**config.mk**
```make
export PLATFORM = asap7
export DESIGN_NAME = round_robin_arbiter
export DESIGN_NICKNAME = d
export VERILOG_FILES = /design/src/rtl/arb_pkg.sv /design/src/rtl/rr_pick.sv /design/src/rtl/round_robin_arbiter.sv
export SDC_FILE = /design/constraint.sdc
export NUM_CORES = 1
export LEC_CHECK = 0
export ABC_CLOCK_PERIOD_IN_PS = 350
export BUFFER_PORTS_ARGS = -buffer_cell BUFx4_ASAP7_75t_R
export CAP_MARGIN = 40
export CELL_PAD_IN_SITES_DETAIL_PLACEMENT = 1
export CELL_PAD_IN_SITES_GLOBAL_PLACEMENT = 2
export CORE_MARGIN = 1
export CORE_UTILIZATION = 34
export CORNER = BC
export CTS_CLUSTER_DIAMETER = 20
export DETAILED_ROUTE_END_ITERATION = 7
export PLACE_DENSITY = 0.85
export RECOVER_POWER = 100
export SKIP_CTS_REPAIR_TIMING = 1
export SLEW_MARGIN = 20
export SYNTH_ARGS = -nofsm -noshare
export SYNTH_HDL_FRONTEND = slang
export SYNTH_SLANG_ARGS = --single-unit
```
**constraint.sdc**
```tcl
# times in ps, capacitances in fF
create_clock -name clock -period 350 [get_ports clock]
set_input_delay 70 -clock clock [delete_from_list [all_inputs] [get_ports clock]]
set_output_delay 70 -clock clock [all_outputs]
set_load 2 [all_outputs]
```
**src/rtl/arb_pkg.sv**
```systemverilog
// Shared types and default sizing for the round-robin arbiter and its priority encoder.
package arb_pkg;

    typedef enum logic {
        IDLE  = 1'b0,
        GRANT = 1'b1
    } arb_state_t;

    localparam int ARB_NUM_REQ  = 4;
    localparam int ARB_MAX_HOLD = 16;

endpackage

```
**src/rtl/rr_pick.sv**
```systemverilog
// Rotating priority encoder: first set request strictly after ptr, wrapping around.
module rr_pick #(
    parameter  int NUM_REQ = 4,
    localparam int IDW     = $clog2(NUM_REQ)
) (
    input  logic [NUM_REQ-1:0] req,
    input  logic [IDW-1:0]     ptr,
    output logic               valid,
    output logic [IDW-1:0]     index
);

    // Scan from farthest to nearest so the nearest set bit is written last.
    always_comb begin
        valid = 1'b0;
        index = '0;
        for (int k = NUM_REQ; k >= 1; k--) begin
            logic [IDW-1:0] pos;
            pos = IDW'((int'(ptr) + k) % NUM_REQ);
            if (req[pos]) begin
                valid = 1'b1;
                index = pos;
            end
        end
    end

endmodule

```
**src/rtl/round_robin_arbiter.sv**
```systemverilog
// Two-state round-robin arbiter with registered grant outputs.
// Define ARB_TIMEOUT_EN to add a MAX_HOLD grant timeout with the expired pulse.
module round_robin_arbiter
    import arb_pkg::*;
#(
    parameter  int NUM_REQ  = ARB_NUM_REQ,
    parameter  int MAX_HOLD = ARB_MAX_HOLD,
    localparam int IDW      = $clog2(NUM_REQ)
) (
    input  logic               clock,
    input  logic               reset,
    input  logic [NUM_REQ-1:0] req,
    output logic [NUM_REQ-1:0] gnt,
    output logic [IDW-1:0]     gnt_id,
    output logic               busy,
    output logic               expired
);

    if (NUM_REQ < 2 || NUM_REQ > 8 || MAX_HOLD < 2 || MAX_HOLD > 255) begin : g_bad_param
        $error("round_robin_arbiter: NUM_REQ must be 2..8 and MAX_HOLD 2..255");
    end

    arb_state_t         r_state,  w_state_nxt;
    logic [NUM_REQ-1:0] r_gnt,    w_gnt_nxt;
    logic [IDW-1:0]     r_gnt_id, w_gnt_id_nxt;
    logic [IDW-1:0]     r_ptr,    w_ptr_nxt;
    logic               r_busy,   w_busy_nxt;
    logic               w_pick_valid;
    logic [IDW-1:0]     w_pick_idx;
    logic               w_owner_req;

`ifdef ARB_TIMEOUT_EN
    localparam int CW = $clog2(MAX_HOLD + 1);

    logic [CW-1:0] r_hold_cnt, w_hold_cnt_nxt;
    logic          r_expired,  w_expired_nxt;
    logic          w_timeout;

    // Counter holds completed grant cycles minus one, so this is the MAX_HOLD-th cycle.
    assign w_timeout = (r_hold_cnt == CW'(MAX_HOLD - 1));
`endif

    rr_pick #(
        .NUM_REQ (NUM_REQ)
    ) u_pick (
        .req   (req),
        .ptr   (r_ptr),
        .valid (w_pick_valid),
        .index (w_pick_idx)
    );

    assign w_owner_req = req[r_gnt_id];

    always_comb begin
        w_state_nxt  = r_state;
        w_gnt_nxt    = r_gnt;
        w_gnt_id_nxt = r_gnt_id;
        w_ptr_nxt    = r_ptr;
        w_busy_nxt   = r_busy;
`ifdef ARB_TIMEOUT_EN
        w_hold_cnt_nxt = r_hold_cnt;
        w_expired_nxt  = 1'b0;
`endif
        case (r_state)
            IDLE: begin
                w_gnt_nxt    = '0;
                w_gnt_id_nxt = '0;
                w_busy_nxt   = 1'b0;
                if (w_pick_valid) begin
                    w_state_nxt  = GRANT;
                    w_gnt_nxt    = NUM_REQ'(1) << w_pick_idx;
                    w_gnt_id_nxt = w_pick_idx;
                    w_ptr_nxt    = w_pick_idx;
                    w_busy_nxt   = 1'b1;
`ifdef ARB_TIMEOUT_EN
                    w_hold_cnt_nxt = '0;
`endif
                end
            end
            GRANT: begin
`ifdef ARB_TIMEOUT_EN
                if (!w_owner_req || w_timeout) begin
                    w_expired_nxt = w_owner_req;
`else
                if (!w_owner_req) begin
`endif
                    w_state_nxt  = IDLE;
                    w_gnt_nxt    = '0;
                    w_gnt_id_nxt = '0;
                    w_busy_nxt   = 1'b0;
                end
`ifdef ARB_TIMEOUT_EN
                else begin
                    w_hold_cnt_nxt = r_hold_cnt + 1'b1;
                end
`endif
            end
            default: begin
                w_state_nxt = IDLE;
            end
        endcase
    end

    // Registered outputs and arbitration state
    always_ff @(posedge clock) begin
        if (reset) begin
            r_state  <= IDLE;
            r_gnt    <= '0;
            r_gnt_id <= '0;
            r_busy   <= 1'b0;
            r_ptr    <= IDW'(NUM_REQ - 1);
`ifdef ARB_TIMEOUT_EN
            r_hold_cnt <= '0;
            r_expired  <= 1'b0;
`endif
        end else begin
            r_state  <= w_state_nxt;
            r_gnt    <= w_gnt_nxt;
            r_gnt_id <= w_gnt_id_nxt;
            r_busy   <= w_busy_nxt;
            r_ptr    <= w_ptr_nxt;
`ifdef ARB_TIMEOUT_EN
            r_hold_cnt <= w_hold_cnt_nxt;
            r_expired  <= w_expired_nxt;
`endif
        end
    end

    assign gnt    = r_gnt;
    assign gnt_id = r_gnt_id;
    assign busy   = r_busy;
`ifdef ARB_TIMEOUT_EN
    assign expired = r_expired;
`else
    assign expired = 1'b0;
`endif

endmodule

```
## Word-level counts from Yosys, hierarchy flattened

Index checks and enable logic that the tools add are counted.

| storage, ports and cells | value |
|---|---|
| register bits | 10 |
| input bits | 6 |

| operators by class | value |
|---|---|
| shift operators | 1 |
| muxes and demuxes | 29 |
| $lt $le $gt $ge | 5 |
| reduce and logical (&&, ||, !) cells | 1 |
| bitwise logic cells | 1 |
| equality and inequality tests | 1 |
| add/subtract/negate cells | 4 |

Operators by type and width:

| operator | count |
|---|---|
| 2-bit by 3-bit < comparator with 1-bit output, second input constant | 5 |
| 1-bit two-way mux | 12 |
| 2-bit two-way mux | 6 |
| 1-bit binary-select mux with 2-bit select | 5 |
| 4-bit two-way mux | 2 |
| 4-bit one-hot mux with 2 select lines | 1 |
| 2-bit by 1-bit adder with 2-bit output, second input constant | 2 |
| 2-bit adder, second input constant | 2 |
| 1-bit one-hot mux with 2 select lines | 2 |
| 2-bit one-hot mux with 2 select lines | 1 |
| 1-bit by 2-bit << shifter with 4-bit output, first input constant | 1 |
| 2-bit inequality test, second input constant | 1 |
| 2-bit AND reduction | 1 |
| 1-bit NOT | 1 |

## Depth between registers and ports, before layout

Gate-level depths: netlist of run 1.

| logic depth | value |
|---|---|
| word-level depth | 10 |
| gate-level depth with buffers | 5 |
| mapped depth without buffers | 5 |

## Cells and area by module

A second synthesis of run 1 with hierarchy kept.

| unflattened totals | value |
|---|---|
| cell total of the unflattened synthesis | 73 |
| area, all modules | 8.194 µm² |

Modules (own cells, without submodules):

| module | seq. area each (µm²) | times used | cells an instance | area an instance (µm²) |
|---|---|---|---|---|
| round_robin_arbiter | 2.916 | 1 | 57 | 6.896 |
| rr_pick | 0.000 | 1 | 16 | 1.298 |

## Worst setup path before layout of run 1

OpenSTA, ideal clock, no wires.

| timing path | value |
|---|---|
| path type | input to register |
| from | input req[0] |
| to | register r_gnt[3], in the netlist gnt[3] |
| path slack | 172.4 ps |
| stages | 5 |
| path buffers | 0 |
| data arrival time | 167.5 ps |
| path through | INVx2 -> OA21x2 -> OA21x2 -> AO221x2 -> AO33x2 |

| on the way | value |
|---|---|
| longest elaborated chain between the ends | 9 |
| elaborated cells between the ends (all ways) | 22 |

Ends and longest elaborated chain:

| what | line | RTL |
|---|---|---|
| start, declared | round_robin_arbiter.sv:12 | `input logic [NUM_REQ-1:0] req,` |
| 1-bit binary-select mux with 2-bit select | rr_pick.sv:19 | `if (req[pos]) begin` |
| 1-bit two-way mux (not written as such) | rr_pick.sv:19 |  |
| 2-bit two-way mux (4 in a row) | rr_pick.sv:19 |  |
| 1-bit by 2-bit << shifter with 4-bit output | round_robin_arbiter.sv:71 | `w_gnt_nxt = NUM_REQ'(1) << w_pick_idx;` |
| 4-bit two-way mux | round_robin_arbiter.sv:69 | `if (w_pick_valid) begin` |
| 4-bit one-hot mux with 2 select lines | round_robin_arbiter.sv:64 | `case (r_state)` |
| end signal, assigned | round_robin_arbiter.sv:118 | `r_gnt <= w_gnt_nxt;` |
| end, declared | round_robin_arbiter.sv:24 | `logic [NUM_REQ-1:0] r_gnt, w_gnt_nxt;` |

Several ways; a longest one is shown, not always the timed one. The select of a mux whose other input is x is not followed.
A chain may end at the register's enable or synchronous reset.

## Final worst setup path of run 1

| timing path | value |
|---|---|
| from | register r_gnt_id[0], in the netlist gnt_id[0] |
| to | output gnt_id[0] |

RTL lines:

| what | line | RTL |
|---|---|---|
| start, declared | round_robin_arbiter.sv:25 | `logic [IDW-1:0] r_gnt_id, w_gnt_id_nxt;` |
| start signal, assigned | round_robin_arbiter.sv:119 | `r_gnt_id <= w_gnt_id_nxt;` |
| end, declared | round_robin_arbiter.sv:14 | `output logic [IDW-1:0] gnt_id,` |

No word-level cell between the ends.

==> impl.org, run 1 <==
** Outcome
- Outcome :: complete, no violations

** Route
- In the routed layout, each cell is associated on average with a via count of 5.42.
- After detailed routing, the average wire length per cell comes to 1.38 µm.
- Number of iterations in the first detailed-routing pass :: 3
- Total via count in the routed design :: 613
- After detailed routing, the total wire length is 156 µm.
- The first routing iteration left 7 violations.
- Once detail routing completed, the nets flagged for antenna violations numbered 0.
- Total DRC errors in the routed layout :: 0

** Timing
- Final Max Slew Viols :: 0
- Unrepaired setup endpoints after global routing :: false
- Maximum clock rate :: 5470 MHz
- Number of hold violations in the final report :: 0
- Setup violations remaining at the end of the flow were counted as 0.
- After routing, the total negative slack on setup checks comes to 0 ps.
- Clock skew after layout :: 1.38 ps
- Max_slew headroom :: 86.0%
- For the pin with the worst max-slew slack, the measured transition is 44.9 ps.
- Final worst path period share :: 52.3%
- Crit path time final :: 183 ps

** Power
- Share of total power in the clock network :: 22.1%
- The analysis attributes to cell leakage a power of 5.59 nW.
- P per Cell Area :: 11,200 nW/µm²
- In this run, flip-flops and latches consume 48.2% of the power.
- Across the VDD grid, the largest voltage drop is 1.93 mV.
- For this design the total switching power over the nets is 0.0337 mW.
- In this run, the combinational gates consume 29.7% of the power.
- The internal portion of the total power is 0.0782 mW.
- Switching share of total power :: 30.1%

** Clocking
- CTS built an H-tree with a depth of 1.
- TritonCTS built the clock tree.
- The tree built by TritonCTS fans out to 10 sinks.
- Clock transition at path regs :: 13 ps
- CTS Root Buffer Type :: BUFx2_ASAP7_75t_R
- Number of buffers created by CTS :: 3
- Maximum clock insertion buffer count :: 2
- Clock insertion delay at the later pin of the skew report :: 28 ps

** Global route
- Grt ovf :: 0
- Global routing used 4.83% of the available tracks across all layers.
- Number of global-route vias before repair :: 644
- Entering global routing, the biggest net connects 9 pins.
- Global-route wire length before repair :: 262 µm

** Hold path
- Hold Path Sink :: gnt[2]
- The worst hold path belongs to the class reg2reg.
- Hold path startpoint :: gnt[2]
- Worst Hold Path Cells :: 2

** Final layout
- For this run, the post-layout net count is 87.
- For this run, the share of the core covered by cells in the final layout is 46.3%.
- Excluding fillers, the count of instances in the completed layout stands at 113.
- N_diodes :: 0
- The area growth from synthesis to layout is 30.0%.
- The sequential cells in the finished layout cover a total of 2.92 µm².
- In the final layout, the multi-input gates occupy 3.91 µm².
- Proportion of layout cells with a drive suffix above 1 :: 40.5%
- Fill cells in the final layout number 156.

** Placement
- Post-detail-place hpwl :: 126 µm
- Including well taps, the total number of placed cells is 110.
- Gpl congestion :: 0.494
- Number of I/O port buffers :: 12

** Setup path
- Along the worst path, the maximum fanout reaches 5.
- STA puts the critical path data arrival time at 113 ps.
- The worst setup path is launched from a register.
- Together, buffers and inverters on the worst path number 2.
- Startpoint of the worst-slack reg-to-reg timing path :: r_ptr[0]
- Sort of element at the end of the critical path :: output pin
- In this run the register-to-register setup slack is 184 ps.
- The critical path goes through INVx1 -> BUFx4.
- The worst register-to-register path has a depth of 5.
- Worst r2r dst :: gnt[0]
- Largest stage delay on the critical path :: 49 ps
- Kind of cell adding the most delay to the critical path :: flip-flops
- On the critical path, the stage with the largest delay is an instance of DFFHQNx1_ASAP7_75t_R.
- The critical path is of the reg2out type.
- Required time at the worst-slack endpoint :: 280 ps

** Floorplanning
- Chip Height :: 6.75 µm
- The total area inside the core boundary comes to 21.6 µm².
- Placement row count :: 17
- The die is 6.75 µm wide.
- Effective utilization at floorplan :: 35.6%
- The die covers 45.6 µm².
- Io pins :: 14

** Synth
- Synthesis handed over a netlist of 65 instances.
- List of most frequent post-synthesis cells :: INVx1_ASAP7_75t_R, DFFHQNx1_ASAP7_75t_R, AO32x1_ASAP7_75t_R, OA21x2_ASAP7_75t_R
- Net Count, Synth :: 71
- Predominant post-synthesis flop cell :: DFFHQNx1_ASAP7_75t_R
- Post-synthesis instance area :: 7.68 µm²
- Share of flip-flops with an asynchronous set or reset after synthesis :: 0%
- Most numerous cell in the Yosys netlist :: INVx1_ASAP7_75t_R
- Synthesized area divided by synthesized cell count :: 0.118 µm²
- Synthesis instantiated 21 different standard cells from the library.
- Portion of synthesized cell area occupied by the leading cell type :: 38.0%
- For this run, the number of Yosys warnings is 1.
- Number of flip-flops and latches in the synthesized netlist :: 10
- Top area cells in the synthesized netlist :: DFFHQNx1_ASAP7_75t_R, INVx1_ASAP7_75t_R, AO32x1_ASAP7_75t_R, OA21x2_ASAP7_75t_R, AO221x2_ASAP7_75t_R
- Sequential element share of the synthesized area :: 38.0%
- Most area-hungry cell type in the Yosys netlist :: DFFHQNx1_ASAP7_75t_R

** Job
- Max-capacitance violation count :: 0
==> flip-flops by register name, summed over array words and instances, names as in the netlist <==
| signal | flops |
|---|---|
| r_state | 1 |
| busy | 1 |
| gnt_id | 2 |
| gnt | 4 |
| r_ptr | 2 |
==> worst min-delay path, delay by kind of cell (launching register included) <==
| family | cells | cell delay, ps |
|---|---|---|
| flops | 1 | 37 |
| simple gates | 1 | 13 |
| compound gates | 1 | 5 |
==> power groups by stage <==
stage                     clock network, mW  logic [mW]  registers, mW
after detailed placement                  0      0.0337         0.0554
final                                0.0247      0.0333         0.0539
after floorplan                           0      0.0236         0.0547
after CTS                            0.0252      0.0338         0.0541
after global routing                 0.0264      0.0350         0.0542
after global placement                    0      0.0336         0.0553
==> per-stage QoR <==
step	area, µm²	power [mW]	hold slack [ps]	worst slack (ps)
after floorplan	7.68	0.0783	42.8	172
after global placement	9.83	0.0889	44.5	148
after detailed placement	9.83	0.0890	44.3	148
after CTS	10.0	0.113	44.5	166
after global routing	9.99	0.116	47.0	162
final	9.99	0.112	44.0	167
==> metal layers <==
layer | vias to the layer above | track usage (%) | wire length [µm]
M1 | 251 | - | -
M2 | 329 | 9.01 | 58
M3 | 21 | 9.23 | 75
M4 | 12 | 2.12 | 9
M5 | 0 | 3.55 | 12
M6 | 0 | 0 | 0
M7 | - | 0 | 0
==> kinds of logic after synthesis <==
kind of cell	Yosys count	synth area share (%)
flops	10	38.0
buf+inv	16	9.87
simple gates	19	22.8
compound gates	19	28.8
other cells	1	0.569
==> final cells by class <==
| cell class | count | area share (%) |
|---|---|---|
| inverter | 15 | 6.86 |
| multi-input combinational | 38 | 39.1 |
| tap | 34 | 9.93 |
| clock buffer | 3 | 2.19 |
| timing repair buffer | 12 | 12.3 |
| sequential | 10 | 29.2 |
| tie | 1 | 0.438 |
==> worst max path at each step <==
stage	from	to	slack, ps	cells past startpoint
floorplan	req[0]	gnt[3]	172	5
detailed placement	req[3]	gnt[3]	148	5
CTS	gnt_id[0]	gnt_id[0]	166	2
global placement	req[3]	gnt[3]	148	5
global route	gnt_id[0]	gnt_id[0]	162	2
finish	gnt_id[0]	gnt_id[0]	167	2
==> placed cells by master (no fill, tap or decap), drive strengths merged <==
cell	n
BUF	15
AO32	4
AND2	4
OR4	2
OR3	3
NAND2	3
OA21	4
OAI22	1
OR2	2
AO21	3
INV	15
OA211	2
AO221	2
DFFHQN	10
OAI21	2
TIELO	1
AND3	2
NOR2	3
AO33	1
No activity file was read; power rests on OpenSTA's default activity.
==> inputs of run 2 (changes only) <==
- ABC_CLOCK_PERIOD_IN_PS: 350 -> 160
- CORE_UTILIZATION: 34 -> 28
- PLACE_DENSITY: 0.85 -> 0.76
- clock period: 350 -> 160 ps (I/O delays scaled with it)
==> impl.org, run 2 (synthesis gave the netlist of run 1 again) <==
** Global route
- Grt ovf :: 0
- Total routing usage reported by global routing :: 3.94%
- The first global-routing pass estimated 260 µm of wire.
- The number of global-route vias before repair came to 634.
- Pin count of the biggest net entering global routing :: 8

** Timing
- WHS :: 15.7 ps
- Unrepaired setup endpoints after global routing :: false
- Setup violations remaining at the end of the flow were counted as 0.
- Crit path time final :: 155 ps
- Final worst setup slack :: 5.45 ps
- At the pin with the least slew margin, the transition time is 44.7 ps.
- Number of hold violations in the final report :: 0
- The worst pin sits at a relative slew slack of 86.0%.
- Final worst path period share :: 96.6%
- Final Max Slew Viols :: 0
- Clock skew on the completed layout was measured at 1.40 ps.
- Timing would allow up to 6470 MHz.

** Power
- Overall power consumption after layout is estimated at 0.252 mW.
- P per Cell Area :: 24,200 nW/µm²
- VDD sags by at most 6.22 mV.
- The analysis attributes to cell leakage a power of 5.91 nW.

** Route
- Detail Route M3 WL :: 68 µm
- The detailed router placed 619 vias in this run.
- Number of DRC markers after the initial detailed-route iteration :: 12
- Sum of routed wire length over all layers :: 153 µm
- Before antenna repair, the detailed router went through 3 iterations.
- Via count normalized by instance count :: 5.16
- M2 routed wirelength after detailed routing :: 68 µm
- Once detail routing completed, the nets flagged for antenna violations numbered 0.
- Detail-routed net length per standard cell :: 1.28 µm
- M4 routed WL :: 8 µm
- For this run, design rule violations remaining after detail routing come to 0.

** Clocking
- Clock tree from TritonCTS :: built
- In this run the deepest clock path goes through 2 buffers.
- CTS built an H-tree with a depth of 1.
- After clock tree synthesis, the clock-pin slew on the worst setup and hold paths is 14 ps.
- CTS Root Buffer Type :: BUFx2_ASAP7_75t_R
- # clock sinks :: 10
- Number of buffers created by CTS :: 3
- Clock insertion delay at the later pin of the skew report :: 29 ps

** Setup path
- The largest individual stage delay along the critical path comes from the cell DFFHQNx2_ASAP7_75t_R.
- The worst setup path is captured at a register.
- Crit path arrival time :: 183 ps
- The critical path goes through NAND2x1 -> OA211x2 -> AO21x1 -> NOR2x1 -> AO33x2.
- Of all nets on the critical path, the largest fanout is 6.
- The worst setup path is launched from a register.
- Required time at the worst-slack endpoint :: 189 ps
- WP buf/inv :: 0
- Kind of cell adding the most delay to the critical path :: compound AO/OA/AOI/OAI gates
- In this design, the stage delay of the slowest critical-path cell is 50 ps.
- Flop2flop setup slack :: 5 ps
- The setup path with the least slack is of type reg2reg.

** Placement
- Port buffering added 12 buffers.
- Prior to clock tree synthesis, the placed netlist has a worst setup slack of -4.38 ps.
- Once placement finished, the instance area stood at 10.2 µm².
- The congestion estimate from routability-driven global placement came to 0.475.
- Detailed placement ended at an HPWL of 121 µm.

** Job
- Max-capacitance violation count :: 0

** Final layout
- Leaving out fill and tap cells, the most frequent cell in the layout is INVx1_ASAP7_75t_R.
- In the final design database the tool counted 90 nets.
- Finished Cell Area :: 10.4 µm²
- Compared with the post-synthesis result, the final layout area differs by 35.9%.
- Filler Cell Count :: 177
- Fin util :: 39.3%
- The number of antenna diodes in the final layout is 0.
- The register with the most flip-flops in the layout has 4 of them.
- The library cells used most frequently in the layout, excluding fill and tap cells, are INVx1_ASAP7_75t_R, BUFx4_ASAP7_75t_R, DFFHQNx1_ASAP7_75t_R, AO32x1_ASAP7_75t_R, OA21x2_ASAP7_75t_R.
- Proportion of layout cells with a drive suffix above 1 :: 43.9%

** Outcome
- Outcome :: complete, no violations

** Floorplanning
- In this run the core area contains 19 standard-cell rows.
- In this run the standard cell core region covers 26.6 µm².
- Io pins :: 14
- Effective utilization at floorplan :: 28.9%
- The die covers 52.4 µm².
- In this run the horizontal extent of the chip is 7.24 µm.
- From bottom edge to top edge, the die measures 7.24 µm.

** Hold path
- Worst hold path class :: in2reg
## run 2: changes by cell type in the layout (fill, tap and decap cells not counted)
| cell | change |
|---|---|
| AND2x4_ASAP7_75t_R | +1 |
| BUFx3_ASAP7_75t_R | +3 |
| DFFHQNx1_ASAP7_75t_R | -1 |
| DFFHQNx2_ASAP7_75t_R | +1 |
| AND2x2_ASAP7_75t_R | -1 |
## run 2: cell type report
class	count	area [µm²]	share of cell area (%)
multi-input cells	38	3.97	38.0
flip-flops and latches	10	2.93	28.1
repair buffers	15	1.49	14.2
well taps	38	1.11	10.6
inverters	15	0.685	6.56
clock buffers	3	0.219	2.09
tie cells	1	0.0437	0.419
## run 2: per-layer routing
layer  share of wire [%]  global-route usage, %  up-vias
M1                     -                      -      257
M2                    44                   8.64      323
M3                    44                   7.14       27
M4                   5.2                   1.87       12
M5                   5.2                   1.83        0
M6                     0                      0        0
M7                     0                      0        -
## run 2: stage by stage
step / TNS, ps / cells
after detailed placement: -11.6 / 117
after global routing: 0 / 120
final: 0 / 120
after global placement: -7.21 / 117
after CTS: 0 / 120
after floorplan: 0 / 65
## run 2: worst paths after layout
kind	startpoint	endpoint	depth (start not counted)
min reg2reg	gnt[2]	gnt[2]	2
min	reset	gnt[0]	2
max	gnt_id[0]	gnt[3]	5
max reg2reg	gnt_id[0]	gnt[3]	5
## run 2: worst register-to-register path, stage delays in order (launching register included)
cell and delay (ps):
DFFHQNx2_ASAP7_75t_R 50, NAND2x1_ASAP7_75t_R 13, OA211x2_ASAP7_75t_R 20, AO21x1_ASAP7_75t_R 17, NOR2x1_ASAP7_75t_R 18, AO33x2_ASAP7_75t_R 36
## run 2: power breakdown
part / leakage [nW] / switching [mW] / internal (mW)
registers: 1.61 / 0.00830 / 0.109
logic: 4.17 / 0.0371 / 0.0418
clock network: 0.130 / 0.0313 / 0.0253
